**config.mk**
```make
export PLATFORM = ihp-sg13g2
export DESIGN_NAME = fireball_engine
export DESIGN_NICKNAME = d
export VERILOG_FILES = /design/src/rtl/fireball_engine_pkg.sv /design/src/rtl/fireball_engine_path_lut.sv /design/src/rtl/fireball_engine.sv
export SDC_FILE = /design/constraint.sdc
export NUM_CORES = 1
export LEC_CHECK = 0
export ABC_AREA = 1
export BUFFER_PORTS_ARGS = -buffer_cell sg13g2_buf_2
export CAP_MARGIN = 10
export CORE_UTILIZATION = 25
export CTS_CLUSTER_SIZE = 6
export DETAILED_ROUTE_END_ITERATION = 7
export PLACE_DENSITY = 0.45
export SYNTH_ARGS = -nofsm -noshare
export SYNTH_HDL_FRONTEND = slang
export SYNTH_SLANG_ARGS = --single-unit
```
**constraint.sdc**
```tcl
create_clock -name clk -period 2.2 [get_ports clk]
set_input_delay 0.22 -clock clk [delete_from_list [all_inputs] [get_ports clk]]
set_output_delay 0.22 -clock clk [all_outputs]
set_load 0.005 [all_outputs]
```
**src/rtl/fireball_engine_pkg.sv**
```systemverilog
// Shared types and constants for the fireball game engine.
// Holds the FSM encoding, path geometry, park position and hit radius.
package fireball_engine_pkg;

    typedef enum logic [1:0] {
        ST_IDLE = 2'd0,
        ST_PLAY = 2'd1,
        ST_WIN  = 2'd2,
        ST_OVER = 2'd3
    } state_e;

    localparam int NUM_FIRE = 4;
    localparam int PATH_LEN = 140;
    localparam logic [7:0] LAST_IDX = 8'(PATH_LEN - 1);

    localparam logic [6:0] PARK_X = 7'd127;
    localparam logic [5:0] PARK_Y = 6'd0;

    localparam logic signed [7:0] HIT_RADIUS = 8'sd3;

    // Last index of each path segment
    localparam logic [7:0] SEG0_END = 8'd20;
    localparam logic [7:0] SEG1_END = 8'd36;
    localparam logic [7:0] SEG2_END = 8'd60;
    localparam logic [7:0] SEG3_END = 8'd76;
    localparam logic [7:0] SEG4_END = 8'd100;
    localparam logic [7:0] SEG5_END = 8'd116;

    // Horizontal runs: x = i + off (or i - off), fixed y.
    // Vertical runs: fixed x, y = i - off.
    localparam logic [7:0] SEG0_XOFF = 8'd2;
    localparam logic [5:0] SEG0_Y    = 6'd13;
    localparam logic [6:0] SEG1_X    = 7'd23;
    localparam logic [7:0] SEG1_YOFF = 8'd8;
    localparam logic [7:0] SEG2_XOFF = 8'd14;
    localparam logic [5:0] SEG2_Y    = 6'd29;
    localparam logic [6:0] SEG3_X    = 7'd47;
    localparam logic [7:0] SEG3_YOFF = 8'd32;
    localparam logic [7:0] SEG4_XOFF = 8'd30;
    localparam logic [5:0] SEG4_Y    = 6'd45;
    localparam logic [6:0] SEG5_X    = 7'd71;
    localparam logic [7:0] SEG5_YOFF = 8'd56;
    localparam logic [7:0] SEG6_XOFF = 8'd46;
    localparam logic [5:0] SEG6_Y    = 6'd61;

    // True when two coordinates lie within the hit radius.
    // Operands are zero-extended to 8 bits so the signed difference
    // never wraps across the screen edge.
    function automatic logic in_reach(input logic [7:0] a,
                                      input logic [7:0] b);
        logic signed [7:0] d;
        d = a - b;
        return (d >= -HIT_RADIUS) && (d <= HIT_RADIUS);
    endfunction

endpackage

```
**src/rtl/fireball_engine_path_lut.sv**
```systemverilog
// fire_path_lut: combinational path index -> (x,y) screen coordinate.
// Ports: idx_i path index 0..139; x_o 7-bit x; y_o 6-bit y.
module fire_path_lut
    import fireball_engine_pkg::*;
(
    input  logic [7:0] idx_i,
    output logic [6:0] x_o,
    output logic [5:0] y_o
);

    logic s0, s1, s2, s3, s4, s5, s6;

    assign s0 = (idx_i <= SEG0_END);
    assign s1 = (idx_i > SEG0_END) && (idx_i <= SEG1_END);
    assign s2 = (idx_i > SEG1_END) && (idx_i <= SEG2_END);
    assign s3 = (idx_i > SEG2_END) && (idx_i <= SEG3_END);
    assign s4 = (idx_i > SEG3_END) && (idx_i <= SEG4_END);
    assign s5 = (idx_i > SEG4_END) && (idx_i <= SEG5_END);
    assign s6 = (idx_i > SEG5_END);

    always_comb begin
        x_o = PARK_X;
        y_o = PARK_Y;
        unique case (1'b1)
            s0: begin
                x_o = 7'(idx_i + SEG0_XOFF);
                y_o = SEG0_Y;
            end
            s1: begin
                x_o = SEG1_X;
                y_o = 6'(idx_i - SEG1_YOFF);
            end
            s2: begin
                x_o = 7'(idx_i - SEG2_XOFF);
                y_o = SEG2_Y;
            end
            s3: begin
                x_o = SEG3_X;
                y_o = 6'(idx_i - SEG3_YOFF);
            end
            s4: begin
                x_o = 7'(idx_i - SEG4_XOFF);
                y_o = SEG4_Y;
            end
            s5: begin
                x_o = SEG5_X;
                y_o = 6'(idx_i - SEG5_YOFF);
            end
            s6: begin
                x_o = 7'(idx_i - SEG6_XOFF);
                y_o = SEG6_Y;
            end
            default: ;
        endcase
    end

endmodule

```
**src/rtl/fireball_engine.sv**
```systemverilog
// Game-state and sprite-motion engine: moves four fireballs along the
// path, detects snowball hits, tracks lives, cooldown and win/lose.
// Ports: clk/rst_n; move_tick pace; start (re)starts a game;
// char_x/char_y snowball centre; fireN_x/fireN_y fireball centres;
// life, cooldown, cd_cnt, win, game_over game status (all registered).
module fireball_engine
    import fireball_engine_pkg::*;
#(
    parameter int SPAWN_GAP = 12,
    parameter int WIN_COUNT = 20,
    parameter int CD_TICKS  = 7
) (
    input  logic       clk,
    input  logic       rst_n,
    input  logic       move_tick,
    input  logic       start,
    input  logic [6:0] char_x,
    input  logic [5:0] char_y,
    output logic [6:0] fire1_x,
    output logic [5:0] fire1_y,
    output logic [6:0] fire2_x,
    output logic [5:0] fire2_y,
    output logic [6:0] fire3_x,
    output logic [5:0] fire3_y,
    output logic [6:0] fire4_x,
    output logic [5:0] fire4_y,
    output logic [1:0] life,
    output logic       cooldown,
    output logic [2:0] cd_cnt,
    output logic       win,
    output logic       game_over
);

    localparam logic [7:0] SPAWN_LAST = 8'(SPAWN_GAP - 1);
    localparam logic [7:0] WIN_LAST   = 8'(WIN_COUNT);
    localparam logic [2:0] CD_LOAD    = 3'(CD_TICKS);

    state_e state_q, state_d;

    logic [NUM_FIRE-1:0] act_q, act_d;
    logic [7:0] idx_q [NUM_FIRE];
    logic [7:0] idx_d [NUM_FIRE];
    logic [6:0] fx_q  [NUM_FIRE];
    logic [6:0] fx_d  [NUM_FIRE];
    logic [5:0] fy_q  [NUM_FIRE];
    logic [5:0] fy_d  [NUM_FIRE];
    logic [6:0] lut_x [NUM_FIRE];
    logic [5:0] lut_y [NUM_FIRE];

    logic [7:0] spawn_q, spawn_d;
    logic [7:0] esc_q, esc_d;
    logic [1:0] life_q, life_d;
    logic       cool_q, cool_d;
    logic [2:0] cd_q, cd_d;
    logic       win_q, over_q;

    logic [NUM_FIRE-1:0] near;
    logic                hit;
    logic                free_ok;
    logic [1:0]          free_idx;

    // Positions are looked up from next-state indices so the
    // registered outputs change together with the slot state.
    for (genvar g = 0; g < NUM_FIRE; g++) begin : g_lut
        fire_path_lut u_lut (
            .idx_i (idx_d[g]),
            .x_o   (lut_x[g]),
            .y_o   (lut_y[g])
        );
    end

    always_comb begin
        for (int i = 0; i < NUM_FIRE; i++) begin
            fx_d[i] = act_d[i] ? lut_x[i] : PARK_X;
            fy_d[i] = act_d[i] ? lut_y[i] : PARK_Y;
        end
    end

    // Overlap is judged on registered (pre-move) positions
    always_comb begin
        for (int i = 0; i < NUM_FIRE; i++) begin
            near[i] = act_q[i]
                && in_reach({1'b0, char_x}, {1'b0, fx_q[i]})
                && in_reach({2'b0, char_y}, {2'b0, fy_q[i]});
        end
        hit = (state_q == ST_PLAY) && !cool_q && (|near);
    end

    // Lowest-numbered slot that was free before this tick
    always_comb begin
        free_ok  = 1'b0;
        free_idx = '0;
        for (int i = NUM_FIRE - 1; i >= 0; i--) begin
            if (!act_q[i]) begin
                free_ok  = 1'b1;
                free_idx = 2'(i);
            end
        end
    end

    always_comb begin
        state_d = state_q;
        act_d   = act_q;
        for (int i = 0; i < NUM_FIRE; i++) begin
            idx_d[i] = idx_q[i];
        end
        spawn_d = spawn_q;
        esc_d   = esc_q;
        life_d  = life_q;
        cool_d  = cool_q;
        cd_d    = cd_q;

        if (start) begin
            state_d = ST_PLAY;
            act_d   = '0;
            for (int i = 0; i < NUM_FIRE; i++) begin
                idx_d[i] = '0;
            end
            spawn_d = '0;
            esc_d   = '0;
            life_d  = 2'd3;
            cool_d  = 1'b0;
            cd_d    = '0;
        end else if (state_q == ST_PLAY) begin
            if (hit) begin
                life_d = life_q - 2'd1;
                cool_d = 1'b1;
                cd_d   = CD_LOAD;
            end
            if (move_tick) begin
                // A fresh hit reloads the counter instead of counting
                if (!hit && cool_q) begin
                    cd_d = cd_q - 3'd1;
                    if (cd_q == 3'd1) begin
                        cool_d = 1'b0;
                    end
                end
                for (int i = 0; i < NUM_FIRE; i++) begin
                    if (act_q[i]) begin
                        if (idx_q[i] == LAST_IDX) begin
                            act_d[i] = 1'b0;
                            esc_d    = esc_d + 8'd1;
                        end else begin
                            idx_d[i] = idx_q[i] + 8'd1;
                        end
                    end
                end
                // Holds at SPAWN_LAST while every slot is busy
                if (spawn_q == SPAWN_LAST) begin
                    if (free_ok) begin
                        act_d[free_idx] = 1'b1;
                        idx_d[free_idx] = '0;
                        spawn_d         = '0;
                    end
                end else begin
                    spawn_d = spawn_q + 8'd1;
                end
            end
            // Losing the last life beats a simultaneous final escape
            if (life_d == 2'd0) begin
                state_d = ST_OVER;
            end else if (esc_d >= WIN_LAST) begin
                state_d = ST_WIN;
            end
        end
    end

    always_ff @(posedge clk or negedge rst_n) begin
        if (!rst_n) begin
            state_q <= ST_IDLE;
            act_q   <= '0;
            for (int i = 0; i < NUM_FIRE; i++) begin
                idx_q[i] <= '0;
                fx_q[i]  <= PARK_X;
                fy_q[i]  <= PARK_Y;
            end
            spawn_q <= '0;
            esc_q   <= '0;
            life_q  <= 2'd3;
            cool_q  <= 1'b0;
            cd_q    <= '0;
            win_q   <= 1'b0;
            over_q  <= 1'b0;
        end else begin
            state_q <= state_d;
            act_q   <= act_d;
            for (int i = 0; i < NUM_FIRE; i++) begin
                idx_q[i] <= idx_d[i];
                fx_q[i]  <= fx_d[i];
                fy_q[i]  <= fy_d[i];
            end
            spawn_q <= spawn_d;
            esc_q   <= esc_d;
            life_q  <= life_d;
            cool_q  <= cool_d;
            cd_q    <= cd_d;
            win_q   <= (state_d == ST_WIN);
            over_q  <= (state_d == ST_OVER);
        end
    end

    assign fire1_x   = fx_q[0];
    assign fire1_y   = fy_q[0];
    assign fire2_x   = fx_q[1];
    assign fire2_y   = fy_q[1];
    assign fire3_x   = fx_q[2];
    assign fire3_y   = fy_q[2];
    assign fire4_x   = fx_q[3];
    assign fire4_y   = fy_q[3];
    assign life      = life_q;
    assign cooldown  = cool_q;
    assign cd_cnt    = cd_q;
    assign win       = win_q;
    assign game_over = over_q;

endmodule

```
==> results.toml, run 1 <==
[outcome]
status = "finished with violations"
violations = "fanout limit, setup timing"

[synth]
synth-seq-area-share_pct = 33.1
ys_seq_elements = 114
synth_warnings = 1
synthDistinctLibCells = 33
synth_cells = 1471
syn_area_um2 = 16900
syn_nets = 1488
synth_area_per_cell_um2 = 11.5

[detailed_routing]
drt_iter0_drc = 437
ant_nets = 0
vias_per_cell = 5.33
routed_wl_mm = 41.7
drc = 0
vias = 10200
drt_first_pass_iters = 4
avgRoutedWirePerCell_um = 21.7

[placement]
place_ws_ps = -110
post-place-cells = 1796
hpwl_mm = 33.2
globalplace.congestion = 0.460
port_buffers = 76

[die]
rows = 68
die_w_um = 295
die-area_um2 = 86800
tap_cells = 0
die_y_um = 295
top_level_ports = 77
start_util_pct = 25.3
coreArea_um2 = 66600

[timing]
finalWorstSetupSlack_ps = -10.3
finalCriticalPeriod_ps = 2210
maxSlewHeadroom_pct = 86.7
rsz0062_at_grt = "true"
hold_slack_ps = 64.1
drv_slew = 0
setup_viol = 1
max_freq_ghz = 0.452
tightest_slew_ps = 334
clock_skew_ps = 15.8
fin_crit_sh_pct = 100
drv_fanout = 1
finalHoldViolCount = 0

[final_layout]
final_util_pct = 33.6
antenna_cells = 0
finalNonFillerCells = 1922
drive_gt1_share_pct = 23.6
area_growth_pct = 32.6
layout.nets = 1927

[grt]
grt_pass1_vias = 10400
grt_max_degree = 17
antenna_found_initial = 0
grt_pass1_wl_mm = 63.8
grt_usage_pct = 6.20
overflow = 0

[pwr]
combPwrFrac_pct = 6.5
peakVddDrop_mv = 9.35
power_density_nw_per_um2 = 283
p_sw_uw = 1160
power_leakage_uw = 2.85
seqPwrFrac_pct = 45.0
netSwitchingFraction_pct = 18.3
intPower_uw = 5170
p_clk_share_pct = 48.5
p_total_uw = 6330

[setup_path]
crit_path_start_kind = "flop"
worstPathMaxFanout = 4
cp_data_required_time_ps = 2440
rrSetupSlack_ps = -10
worstPathArrival_ps = 2450
critPathCaptureType = "flop"
critical_path_class = "reg2reg"

[clocking]
cts_sinks = 114
ctsLongestPathBuffers = 3
postCtsHoldBufs = 0
h-tree-depth = 5
clock-root-buffer = "buf_8"
insertion_delay_ps = 380
cts_buffers = 49
tritoncts = "built"
clk_pin_slew_worst_paths_ps = 20

[run]
max-cap-violations = 0

[min_path]
min_path_type = "in2reg"
==> timing repair <==
item                                    CTS  global route
endpoints found under the setup margin    6            60
pin swaps                                14           101
hold endpoints to repair                  0             0
setup buffers                             8            58
gates resized for setup                  27           213
==> metrics by stage <==
step                TNS (ps)  area (um2)
floorplan                  0       16900
global placement        -370       19300
detailed placement      -987       19300
CTS                    -4.45       21100
global route           -6070       22400
finish                 -10.3       22400
==> cell usage after synthesis <==
cell | number | share of area, %
inv_8 | 1 | 0.11
inv_2 | 8 | 0.34
nor3_1 | 38 | 2.0
nand2b_1 | 52 | 2.8
a221oi_1 | 1 | 0.086
nor3_2 | 8 | 0.77
nand3_1 | 82 | 4.4
nand2_2 | 22 | 1.4
inv_1 | 202 | 6.5
a21oi_2 | 5 | 0.43
nor2_2 | 20 | 1.3
a21o_1 | 1 | 0.075
o21ai_1 | 63 | 3.4
xnor2_1 | 54 | 4.6
nor2b_1 | 32 | 1.7
nand3b_1 | 6 | 0.45
dfrbpq_1 | 114 | 33
xor2_1 | 29 | 2.5
nor2_1 | 197 | 8.5
nand2_1 | 362 | 16
and2_1 | 7 | 0.38
inv_4 | 3 | 0.19
buf_8 | 4 | 0.56
buf_2 | 5 | 0.27
nand4_1 | 13 | 0.84
and3_1 | 1 | 0.075
a22oi_1 | 3 | 0.19
buf_1 | 25 | 1.1
buf_4 | 1 | 0.086
a21oi_1 | 101 | 5.4
nor2b_2 | 4 | 0.30
nor4_1 | 2 | 0.13
or2_1 | 5 | 0.27
==> power groups by stage <==
| stage | Clock (uW) | Sequential (uW) | Combinational [uW] |
|---|---|---|---|
| 2_1_floorplan | 0 | 2870 | 234 |
| 3_3_place_gp | 0 | 2870 | 368 |
| 3_5_place_dp | 0 | 2870 | 370 |
| 4_1_cts | 3110 | 2850 | 380 |
| 5_1_grt | 3220 | 2850 | 463 |
| 6_report | 3070 | 2850 | 414 |
==> per-layer routing <==
layer / vias up / GRT usage (%) / wire length [um]
Metal4: 0 / 0.0148 / 936
Metal3: 119 / 10.7 / 19300
Metal2: 4562 / 14.4 / 21500
Metal1: 5559 / - / -
Metal5: - / 0 / 0
==> cells by family (layout without fill, tap and decap cells) <==
kind of cell	after synthesis	in the layout	synth area share (%)
AO/OA/AOI/OAI	174	174	9.61
flip-flops	114	114	33.1
XOR/XNOR	83	83	7.15
AND/OR/NAND/NOR	851	851	41.0
buffers and inverters	249	700	9.16
==> layout make-up <==
type	count	area, um2
flip-flops and latches	114	5600
clock buffers	49	1500
repair buffers	423	3410
clock inverters	14	76.2
fillers	4599	44300
inverters	214	1250
multi-input cells	1108	10500
==> layout by cell type, fill, tap and decap left out, types with 2 or more instances in the layout <==
cell type / instances
a21oi_1: 71
a21oi_2: 35
a22oi_1: 3
and2_1: 6
buf_1: 298
buf_16: 16
buf_2: 115
buf_4: 3
buf_8: 40
dfrbpq_1: 108
dfrbpq_2: 6
inv_1: 198
inv_2: 23
inv_4: 6
nand2_1: 293
nand2_2: 91
nand2b_1: 50
nand2b_2: 2
nand3_1: 82
nand3b_1: 6
nand4_1: 13
nor2_1: 139
nor2_2: 78
nor2b_1: 24
nor2b_2: 12
nor3_1: 22
nor3_2: 24
nor4_1: 2
o21ai_1: 63
or2_1: 5
xnor2_1: 54
xor2_1: 29
==> worst paths after layout <==
check	depth (start not counted)	from	to
max	22	state_q[1]$_DFF_PN0_	fire2_x[4]$_DFF_PN1_
min reg2reg	2	spawn_q[1]$_DFFE_PN0P_	spawn_q[1]$_DFFE_PN0P_
max in group asynchronous	3	rst_n	idx_q[28]$_DFF_PN0_
min	2	start	life[0]$_DFFE_PN1P_
min in group asynchronous	1	rst_n	fire2_x[2]$_DFF_PN1_
max reg2reg	22	state_q[1]$_DFF_PN0_	fire2_x[4]$_DFF_PN1_
==> registers in the layout (all words and copies together) (netlist names), 2 cells and up <==
signal   flops
idx_q       32
esc_q        8
spawn_q      8
fire1_x      7
fire2_x      7
fire3_x      7
fire4_x      7
fire1_y      6
fire2_y      6
fire3_y      6
fire4_y      6
act_q        4
cd_cnt       3
life         2
state_q      2
==> critical path, cell delays in order, from the launching register on <==
cell,delay [ps]
dfrbpq_1,180
inv_4,30
nand2_2,60
nor2_2,110
buf_8,100
buf_8,70
nand2_2,50
inv_2,40
nand2_2,70
nor3_2,160
nor2_2,70
nor3_2,110
nand2_2,120
nor2_2,90
nand2_2,60
o21ai_1,80
buf_1,120
nand3_1,130
buf_2,120
nand2b_1,50
nor2b_2,120
nor3_2,60
nor3_2,70
Power figures use the tool's default switching activity.
==> inputs of run 2 (changes only) <==
--- a/config.mk
+++ b/config.mk
@@ -11,7 +11,9 @@
 export CORE_UTILIZATION = 25
 export CTS_CLUSTER_SIZE = 6
 export DETAILED_ROUTE_END_ITERATION = 7
+export GPL_TIMING_DRIVEN = 0
 export PLACE_DENSITY = 0.45
 export SYNTH_ARGS = -nofsm -noshare
 export SYNTH_HDL_FRONTEND = slang
+export SYNTH_HIERARCHICAL = 1
 export SYNTH_SLANG_ARGS = --single-unit
==> run 2 against run 1 <==
The run still ends with fanout limit, setup timing unresolved. Area after synthesis shrank 2.6%. Count of clock-buffer cells in the layout is the same. Sequential share of layout area is essentially flat. Combinational power grew 5.1%. Global-route usage grew 0.14 points. Critical path type unchanged.
==> results.toml, run 2 <==
[pwr]
peakVddDrop_mv = 10.0
power_density_nw_per_um2 = 283
p_clk_share_pct = 48.1
power_leakage_uw = 2.76
p_total_uw = 6320
p_sw_uw = 1130
combPwrFrac_pct = 6.9
netSwitchingFraction_pct = 17.9
intPower_uw = 5190
seqPwrFrac_pct = 45.0

[synth]
yosys-top-cells-area = "dfrbpq_1, nand2_1, nor2_1"
synth_top_cell_area_share_pct = 34.0
syn_area_um2 = 16400
synth_most_common_cell = "nand2_1"
synth-seq-area-share_pct = 34.0
synth_top_area_cell = "dfrbpq_1"
synthDistinctLibCells = 30
yosys-top-cells-count = "nand2_1, inv_1, nor2_1, dfrbpq_1, nand3_1"
synth_warnings = 7
ys_seq_elements = 114
synth_area_per_cell_um2 = 11.8
synth_cells = 1390
syn_nets = 1407
synthFlopType = "dfrbpq_1"

[final_layout]
finalNonFillerCells = 1850
reg_top3 = "idx_q: 32 flops, esc_q: 8 flops, spawn_q: 8 flops"
regMostFlops = "idx_q"
layout.nets = 1855
multi_input_area_um2 = 10300
stdcell_area_um2 = 22300
largest_reg_flops = 32
antenna_cells = 0
layout_common_cells = "buf_1, nand2_1, inv_1"
final-seq-area_um2 = 5600
fillers = 4381
drive_gt1_share_pct = 27.6
mostFrequentLayoutCell = "buf_1"
area_growth_pct = 35.9

[die]
tap_cells = 0
die-area_um2 = 84900
rows = 67
die_y_um = 291
start_util_pct = 25.4
die_w_um = 291
top_level_ports = 77
coreArea_um2 = 64800

[timing]
drv_fanout = 1
finalWorstSetupSlack_ps = -452
drv_slew = 0
fin_crit_sh_pct = 121
tightest_slew_ps = 340
finalHoldViolCount = 0
clock_skew_ps = 6.97
tns_ps = -14860
maxSlewHeadroom_pct = 86.4
rsz0062_at_grt = "true"
max_freq_ghz = 0.377
setup_viol = 54
finalCriticalPeriod_ps = 2650

[setup_path]
worstPathArrival_ps = 2910
critPathLaunch = "state_q[0]$_DFF_PN0_"
worstPathMaxFanout = 4
cp_data_required_time_ps = 2450
reg2reg_to = "idx_q[14]$_DFF_PN0_"
cp_top_family = "buffers and inverters"
rrSetupSlack_ps = -450
crit_end = "idx_q[14]$_DFF_PN0_"
slowest_delay_ps = 190
cp_num_cells = 37
cp_slowest_cell = "dfrbpq_2"
crit_buf_inv = 26
crit_path_start_kind = "flop"
cpMostUsedCell = "buf_1"
r2r-start = "state_q[0]$_DFF_PN0_"
critical_path_class = "reg2reg"
r2r_cells = 37
critPathCaptureType = "flop"

[clocking]
insertion_delay_ps = 370
postCtsHoldBufs = 0
h-tree-depth = 5
clk_pin_slew_worst_paths_ps = 30
cts_buffers = 49
ctsLongestPathBuffers = 3
clock-root-buffer = "buf_8"
tritoncts = "built"
cts_sinks = 114

[detailed_routing]
metal2_length_mm = 23.5
drt_first_pass_iters = 4
ant_nets = 0
vias = 10000
routed_wl_mm = 42.3
drc = 0
avgRoutedWirePerCell_um = 22.9
route.metal4.wl_mm = 1.52
drt_iter0_drc = 458
wl_metal3_mm = 17.3
vias_per_cell = 5.42

[run]
max-cap-violations = 0

[outcome]
status = "finished with violations"
violations = "fanout limit, setup timing"

[placement]
post-place-cells = 1485
port_buffers = 65
dpl_cell_area_um2 = 17400
globalplace.congestion = 0.439
hpwl_mm = 30.6

[min_path]
min_path_type = "in2reg"
hold_start = "move_tick"

[grt]
grt_usage_pct = 6.33
grt_pass1_vias = 9660
antenna_found_initial = 0
grt_pass1_wl_mm = 63.1
grt_max_degree = 17
overflow = 0
-- run 2: cell types whose count changed after synthesis, moves of 13 or more --
cell      delta
nand2_1     -53
inv_1       -13
nand2_2     +21
nor2_1      -39
nor2b_1     +24
nand2b_1    -20
a21oi_1     -41
-- run 2: power groups by stage --
stage | clock network, uW | logic (uW) | registers, uW
2_1_floorplan | 0 | 215 | 2870
3_3_place_gp | 0 | 309 | 2870
3_5_place_dp | 0 | 328 | 2870
4_1_cts | 3080 | 393 | 2840
5_1_grt | 3200 | 484 | 2850
6_report | 3040 | 435 | 2840
-- run 2: layer usage --
| layer | vias up | track usage (%) | share of wire (%) |
|---|---|---|---|
| Metal4 | 0 | 0.161 | 3.6 |
| Metal1 | 5343 | - | - |
| Metal5 | - | 0 | 0 |
| Metal2 | 4482 | 16.1 | 55 |
| Metal3 | 207 | 9.72 | 41 |
-- run 2: worst min path at each step --
| stage | end | cells after the start |
|---|---|---|
| 2_1_floorplan | spawn_q[0]$_DFFE_PN0P_ | 2 |
| 3_3_place_gp | spawn_q[0]$_DFFE_PN0P_ | 2 |
| 3_5_place_dp | game_over$_DFF_PN0_ | 2 |
| 4_1_cts | esc_q[0]$_DFFE_PN0P_ | 3 |
| 5_1_grt | esc_q[0]$_DFFE_PN0P_ | 3 |
| 6_report | esc_q[0]$_DFFE_PN0P_ | 3 |
-- run 2: cell families after synthesis --
group | Yosys count | synth area share [%]
flops | 114 | 34.0
simple gates | 798 | 40.4
buf+inv | 234 | 8.46
compound gates | 152 | 9.04
xor+xnor | 92 | 8.13
-- run 2: layout make-up --
class	count	area share (%)
timing repair buffer	400	15.2
buffer	26	1.05
sequential	114	25.1
clock inverter	14	0.341
inverter	205	5.61
multi-input combinational	1042	46.0
clock buffer	49	6.73
-- run 2: timing repair --
| action | CTS | global route |
|---|---|---|
| gates cloned | 0 | 0 |
| resized for setup | 130 | 112 |
| setup endpoints to repair | 73 | 69 |
| setup buffers | 199 | 128 |
| pin swaps | 94 | 111 |
-- run 2: per-stage QoR --
stage / setup slack [ps] / utilization [%] / hold WS, ps
floorplan: -99.2 / - / 275
global placement: -632 / 26.6 / 292
detailed placement: -1120 / 26.9 / 290
CTS: -326 / 32.5 / 16.9
global route: -687 / 34.5 / 11.3
finish: -452 / 34.5 / 47.3
-- run 2: worst min-delay path, cell delays in order --
cell     delay [ps]
buf_8            70
inv_4            40
a21oi_1          60
